File: config.mk
export PLATFORM = asap7
export DESIGN_NAME = strawman_tx_fsm
export DESIGN_NICKNAME = d
export VERILOG_FILES = /design/src/rtl/strawman_tx_fsm.sv
export SDC_FILE = /design/constraint.sdc
export NUM_CORES = 1
export LEC_CHECK = 0
export BUFFER_PORTS_ARGS = -buffer_cell BUFx2_ASAP7_75t_R
export CORE_MARGIN = 1
export CORE_UTILIZATION = 51
export CORNER = WC
export DETAILED_ROUTE_END_ITERATION = 8
export PLACE_DENSITY = 0.87
export SETUP_SLACK_MARGIN = 15.0
export SLEW_MARGIN = 20
export SYNTH_ARGS = -nofsm -noshare
export SYNTH_HDL_FRONTEND = slang
export SYNTH_SLANG_ARGS = --single-unit
File: constraint.sdc
# times in ps, capacitances in fF
create_clock -name clk -period 520 [get_ports clk]
set_input_delay 156 -clock clk [delete_from_list [all_inputs] [get_ports clk]]
set_output_delay 156 -clock clk [all_outputs]
set_load 3 [all_outputs]
File: src/rtl/strawman_tx_fsm.sv
// strawman_tx_fsm: transmit packetiser. Turns one request handshake plus a
// payload word stream into a sequence of 40-bit flits (lightweight or
// extended header format) written into the TX flit FIFO.
module strawman_tx_fsm #(
  parameter int DATA_LINE_WIDTH = 40,
  parameter int WORD_SIZE       = 32,
  parameter int LOG2_NUM_STATES = 3
) (
  input  logic                       clk,
  input  logic                       rst_n,
  input  logic                       i_req_valid,
  output logic                       o_req_ready,
  input  logic                       i_ext,
  input  logic [2:0]                 i_cmd,
  input  logic [2:0]                 i_length,
  input  logic [WORD_SIZE-1:0]       i_address,
  input  logic [5:0]                 i_feature1,
  input  logic [5:0]                 i_feature2,
  input  logic [WORD_SIZE-1:0]       i_data,
  input  logic                       i_data_valid,
  output logic                       o_data_ready,
  input  logic                       i_tx_full,
  output logic                       o_tx_wen,
  output logic [DATA_LINE_WIDTH-1:0] o_flit,
  output logic                       o_err
);

  localparam logic [2:0] CMD_RD_REQ  = 3'b000;
  localparam logic [2:0] CMD_WR_REQ  = 3'b001;
  localparam logic [2:0] CMD_RD_RESP = 3'b010;
  localparam logic [2:0] MAX_LENGTH  = 3'd5;
  localparam int         PAD_W       = DATA_LINE_WIDTH - WORD_SIZE;

  typedef enum logic [LOG2_NUM_STATES-1:0] {
    IDLE,
    HEADER,
    EX_WORD,
    BODY
  } state_e;

  state_e                      state_q, state_d;
  logic                        ext_q, ext_d;
  logic [2:0]                  cmd_q, cmd_d;
  logic [2:0]                  len_q, len_d;
  logic [WORD_SIZE-1:0]        addr_q, addr_d;
  logic [5:0]                  f1_q, f1_d;
  logic [5:0]                  f2_q, f2_d;
  logic [5:0]                  cnt_q, cnt_d;
  logic                        wen_q, wen_d;
  logic [DATA_LINE_WIDTH-1:0]  flit_q, flit_d;
  logic                        err_q, err_d;

  logic                        req_ready;
  logic                        data_ready;
  logic                        lw_rresp;
  logic [5:0]                  n_words;
  logic [7:0]                  hdr_low;
  logic [DATA_LINE_WIDTH-1:0]  hdr_flit;
  logic [DATA_LINE_WIDTH-1:0]  word_flit;

  // State, latched request and registered FIFO-side outputs
  always_ff @(posedge clk or negedge rst_n) begin
    if (!rst_n) begin
      state_q <= IDLE;
      ext_q   <= 1'b0;
      cmd_q   <= '0;
      len_q   <= '0;
      addr_q  <= '0;
      f1_q    <= '0;
      f2_q    <= '0;
      cnt_q   <= '0;
      wen_q   <= 1'b0;
      flit_q  <= '0;
      err_q   <= 1'b0;
    end else begin
      state_q <= state_d;
      ext_q   <= ext_d;
      cmd_q   <= cmd_d;
      len_q   <= len_d;
      addr_q  <= addr_d;
      f1_q    <= f1_d;
      f2_q    <= f2_d;
      cnt_q   <= cnt_d;
      wen_q   <= wen_d;
      flit_q  <= flit_d;
      err_q   <= err_d;
    end
  end

  // Flit formatting for the latched request
  always_comb begin
    lw_rresp = !ext_q && (cmd_q == CMD_RD_RESP);
    n_words  = 6'd1 << len_q;
    hdr_low  = {len_q, cmd_q, 1'b1, ext_q};
    if (ext_q) begin
      hdr_flit = {20'd0, f2_q, f1_q, hdr_low};
    end else if (lw_rresp) begin
      hdr_flit = {i_data, hdr_low};
    end else begin
      hdr_flit = {addr_q, hdr_low};
    end
    word_flit = {{PAD_W{1'b0}}, i_data};
  end

  // Next-state, emission and handshake logic
  always_comb begin
    state_d    = state_q;
    ext_d      = ext_q;
    cmd_d      = cmd_q;
    len_d      = len_q;
    addr_d     = addr_q;
    f1_d       = f1_q;
    f2_d       = f2_q;
    cnt_d      = cnt_q;
    wen_d      = 1'b0;
    flit_d     = flit_q;
    err_d      = 1'b0;
    req_ready  = 1'b0;
    data_ready = 1'b0;

    case (state_q)
      IDLE: begin
        req_ready = 1'b1;
        if (i_req_valid) begin
          if ((i_cmd > CMD_RD_RESP) || (i_length > MAX_LENGTH)) begin
            err_d = 1'b1;
          end else begin
            ext_d   = i_ext;
            cmd_d   = i_cmd;
            len_d   = i_length;
            addr_d  = i_address;
            f1_d    = i_feature1;
            f2_d    = i_feature2;
            state_d = HEADER;
          end
        end
      end

      HEADER: begin
        // A lightweight read response carries payload word 0 in its header
        data_ready = lw_rresp && !i_tx_full;
        if (!i_tx_full && (!lw_rresp || i_data_valid)) begin
          wen_d  = 1'b1;
          flit_d = hdr_flit;
          if (ext_q) begin
            if (cmd_q == CMD_RD_RESP) begin
              cnt_d   = n_words;
              state_d = BODY;
            end else begin
              state_d = EX_WORD;
            end
          end else if (cmd_q == CMD_WR_REQ) begin
            cnt_d   = n_words;
            state_d = BODY;
          end else if (lw_rresp && (n_words != 6'd1)) begin
            cnt_d   = n_words - 6'd1;
            state_d = BODY;
          end else begin
            state_d = IDLE;
          end
        end
      end

      EX_WORD: begin
        if (!i_tx_full) begin
          wen_d  = 1'b1;
          flit_d = {{PAD_W{1'b0}}, addr_q};
          if (cmd_q == CMD_WR_REQ) begin
            cnt_d   = n_words;
            state_d = BODY;
          end else begin
            state_d = IDLE;
          end
        end
      end

      BODY: begin
        data_ready = !i_tx_full;
        if (!i_tx_full && i_data_valid) begin
          wen_d  = 1'b1;
          flit_d = word_flit;
          cnt_d  = cnt_q - 6'd1;
          if (cnt_q == 6'd1) begin
            state_d = IDLE;
          end
        end
      end

      default: begin
        state_d = IDLE;
      end
    endcase
  end

  // Request ready is held low while reset is asserted
  always_comb begin
    o_req_ready  = req_ready && rst_n;
    o_data_ready = data_ready;
    o_tx_wen     = wen_q;
    o_flit       = flit_q;
    o_err        = err_q;
  end

endmodule

==> run summary <==
Final hold vios - 0
MaxCap Viol Count - 0
PwrDens - 11300 nW/um^2
Design area - 108 sq um
DRT Pass-1 Iters - 4
Via/cell ratio - 7.05
Switch share - 0.410
Max VDD drop - 4460 uV
Final WS setup - 12.5 ps
HPWL Detailed - 1.55 mm
Clk Latency, worst-skew pair - 98 ps
CP Data Arrival Time - 352 ps
Library cells used by synthesis - 36
CTS Buffer Depth - 2
Combinational Power Share - 0.582
Crit path time final - 508 ps
Worst Skew - 7.30 ps
Die Ht - 15.3 microns
Port Buffers - 131
Initial Util - 0.523
CTS tree - done
Internal Power - 715 uW
Post-Syn Area - 89.7 sq um
Status - complete, no violations
P_sw - 497 uW
Crit end category - output pin
Most common cell in the netlist - DFFASRHQNx1
Post-synth top area share - 0.427
Die X - 15.3 microns
Final ANT Viol Nets - 0
Register-to-Register Path Depth - 6
Synthesis Warnings - 1
Min-Delay Path Depth - 2
Total wire length - 2.07 mm
Slew headroom - 0.446
GP Congestion - 0.566
CTS Sinks - 101
Critical path class - flop to output pin
Post-CTS Hold Fix Bufs - 0
Cell total after placement - 958
Die ar. - 233 sq um
Pwr Total - 1.21 mW
Clock root buffer - BUFx4
Avg WL per Cell - 2.08 microns
Post-DP Area - 104 sq um
Least-Margin Pin Slew - 177 ps
Max H-tree Level - 3
Worst EP required - 364 ps
Synth Register Bits - 101
Core area - 171 sq um
GRT Util Overall - 0.110
Final period util - 0.976
Yosys top cell by area - DFFASRHQNx1
Syn avg cell area - 0.134 sq um
Final-report setup violation count - 0
Maximum clock rate - 1970 MHz
Gr ovfl total - 0
CP Launch Type - flop
Post-route insts no fill - 993
First-pass GRT wire length - 3.24 mm
Ys flop type - DFFASRHQNx1
Commonest cells post-synth - DFFASRHQNx1 (101), AO21x1 (83), INVx1 (67), NOR2x1 (65), NAND2x1 (58)
I/O pin cnt - 132
# rows - 48
Synth Instances - 670
Hold crit path type - input pin to flop
Area growth syn-to-layout - 19.9%
Fin Setup TNS - 0 ps
Clock share of power - 0.089
Pleak - 963 nW
Inserted Clock Buffers - 9
Top area cells in the synthesized netlist - DFFASRHQNx1 (43%), AO21x1 (8.1%), NOR2x1 (6.3%)
Max Transition Viols Final - 0
Vias - 7000
DRC viols - 0
Diodes inserted - 0
Fraction of registers with async set/reset - 1.00
Clk slew on worst S/H paths - 45 ps
Max FO, Critical Path - 2
Sequential fraction of design power - 0.330
RSZ-0062 raised after global routing - true
Share of layout cells above drive strength 1 - 0.341
Final net count - 980
Post-Place Worst Slack - 28.1 ps
Vias in the first global route - 6374
Iter 0 DRT Violations - 219
Sequential area share after synthesis - 0.427
Fill cells - 919
Largest net degree at the start of global routing - 76
-- path summary, 6_finish.rpt --
kind | from | to | slack (ps)
max | cmd_q[2] | o_data_ready | 12
min | i_address[8] | addr_q[8] | 80
max reg2reg | state_q[1] | addr_q[17] | 19
min reg2reg | o_flit[33] | o_flit[33] | 100
max in group asynchronous | rst_n | f2_q[2] | 256
min in group asynchronous | rst_n | o_flit[33] | 83
-- through the flow --
step | util | hold slack (ps)
2_1_floorplan | - | 100
3_3_place_gp | 0.604 | 92.6
3_5_place_dp | 0.604 | 93.4
4_1_cts | 0.621 | 77.4
5_1_grt | 0.627 | 71.8
6_report | 0.627 | 80.3
-- cell usage in the layout (no fill, tap or decap), drive strengths merged, types with 13 or more instances in the layout --
master / synthesis / routed
OR3: 17 / 17
OA211: 21 / 21
INV: 71 / 73
DFFASRHQN: 101 / 101
NOR2: 66 / 66
AND2: 26 / 26
TIEHI: 1 / 101
OAI21: 25 / 25
OA21: 38 / 38
AO221: 13 / 13
BUF: 63 / 188
NAND2: 58 / 58
OR2: 14 / 14
AO32: 21 / 21
AND3: 20 / 20
AO21: 84 / 84
-- worst max-delay path: stages (launching register included) --
cell	delay, ps
DFFASRHQNx1	105
AND2x4	41
AND3x1	24
OA211x2	52
BUFx6f	31
-- per-layer routing --
metal | vias up | wire, microns | global-route usage
M7 | - | 0 | 0
M6 | 0 | 0 | 0
M5 | 0 | 97 | 0.0411
M4 | 75 | 304 | 0.0325
M3 | 593 | 972 | 0.211
M2 | 3727 | 691 | 0.259
M1 | 2605 | - | -
-- final cells by class --
cell class / count / area [sq um] / share of cell area
well taps: 96 / 2.80 / 0.0260
multi-input cells: 434 / 43.3 / 0.402
clock buffers: 14 / 1.72 / 0.0160
repair buffers: 174 / 13.7 / 0.128
flip-flops and latches: 101 / 38.3 / 0.356
clock inverters: 2 / 0.160 / 0.00149
inverters: 71 / 3.19 / 0.0297
tie cells: 101 / 4.42 / 0.0411
-- logic make-up (layout without fill, tap and decap cells) --
logic type	after synthesis	count (layout)	share of synthesized area
other	1	101	0.000488
buffers and inverters	134	261	0.0910
flip-flops	101	101	0.427
AO/OA/AOI/OAI	222	222	0.269
AND/OR/NAND/NOR	208	208	0.206
XOR/XNOR	4	4	0.00715
-- flip-flops by register name, summed over array words and instances, names as in the netlist --
register,cells
ext_q,1
addr_q,32
o_tx_wen,1
f1_q,6
len_q,3
o_flit,40
f2_q,6
cmd_q,3
state_q,2
cnt_q,6
o_err,1
-- power groups by stage --
stage / combinational (mW) / clock (mW) / sequential [mW]
after floorplan: 0.594 / 0 / 0.388
after global placement: 0.662 / 0 / 0.410
after detailed placement: 0.670 / 0 / 0.411
after CTS: 0.694 / 0.109 / 0.399
after global routing: 0.740 / 0.114 / 0.405
final: 0.706 / 0.108 / 0.400
-- timing repair --
item | CTS | global route
endpoints found under the setup margin | 2 | 13
pin swaps | 1 | 2
resized for setup | 6 | 4
setup buffers | 11 | 6
Note: power is estimated with default switching activity, not from simulation.
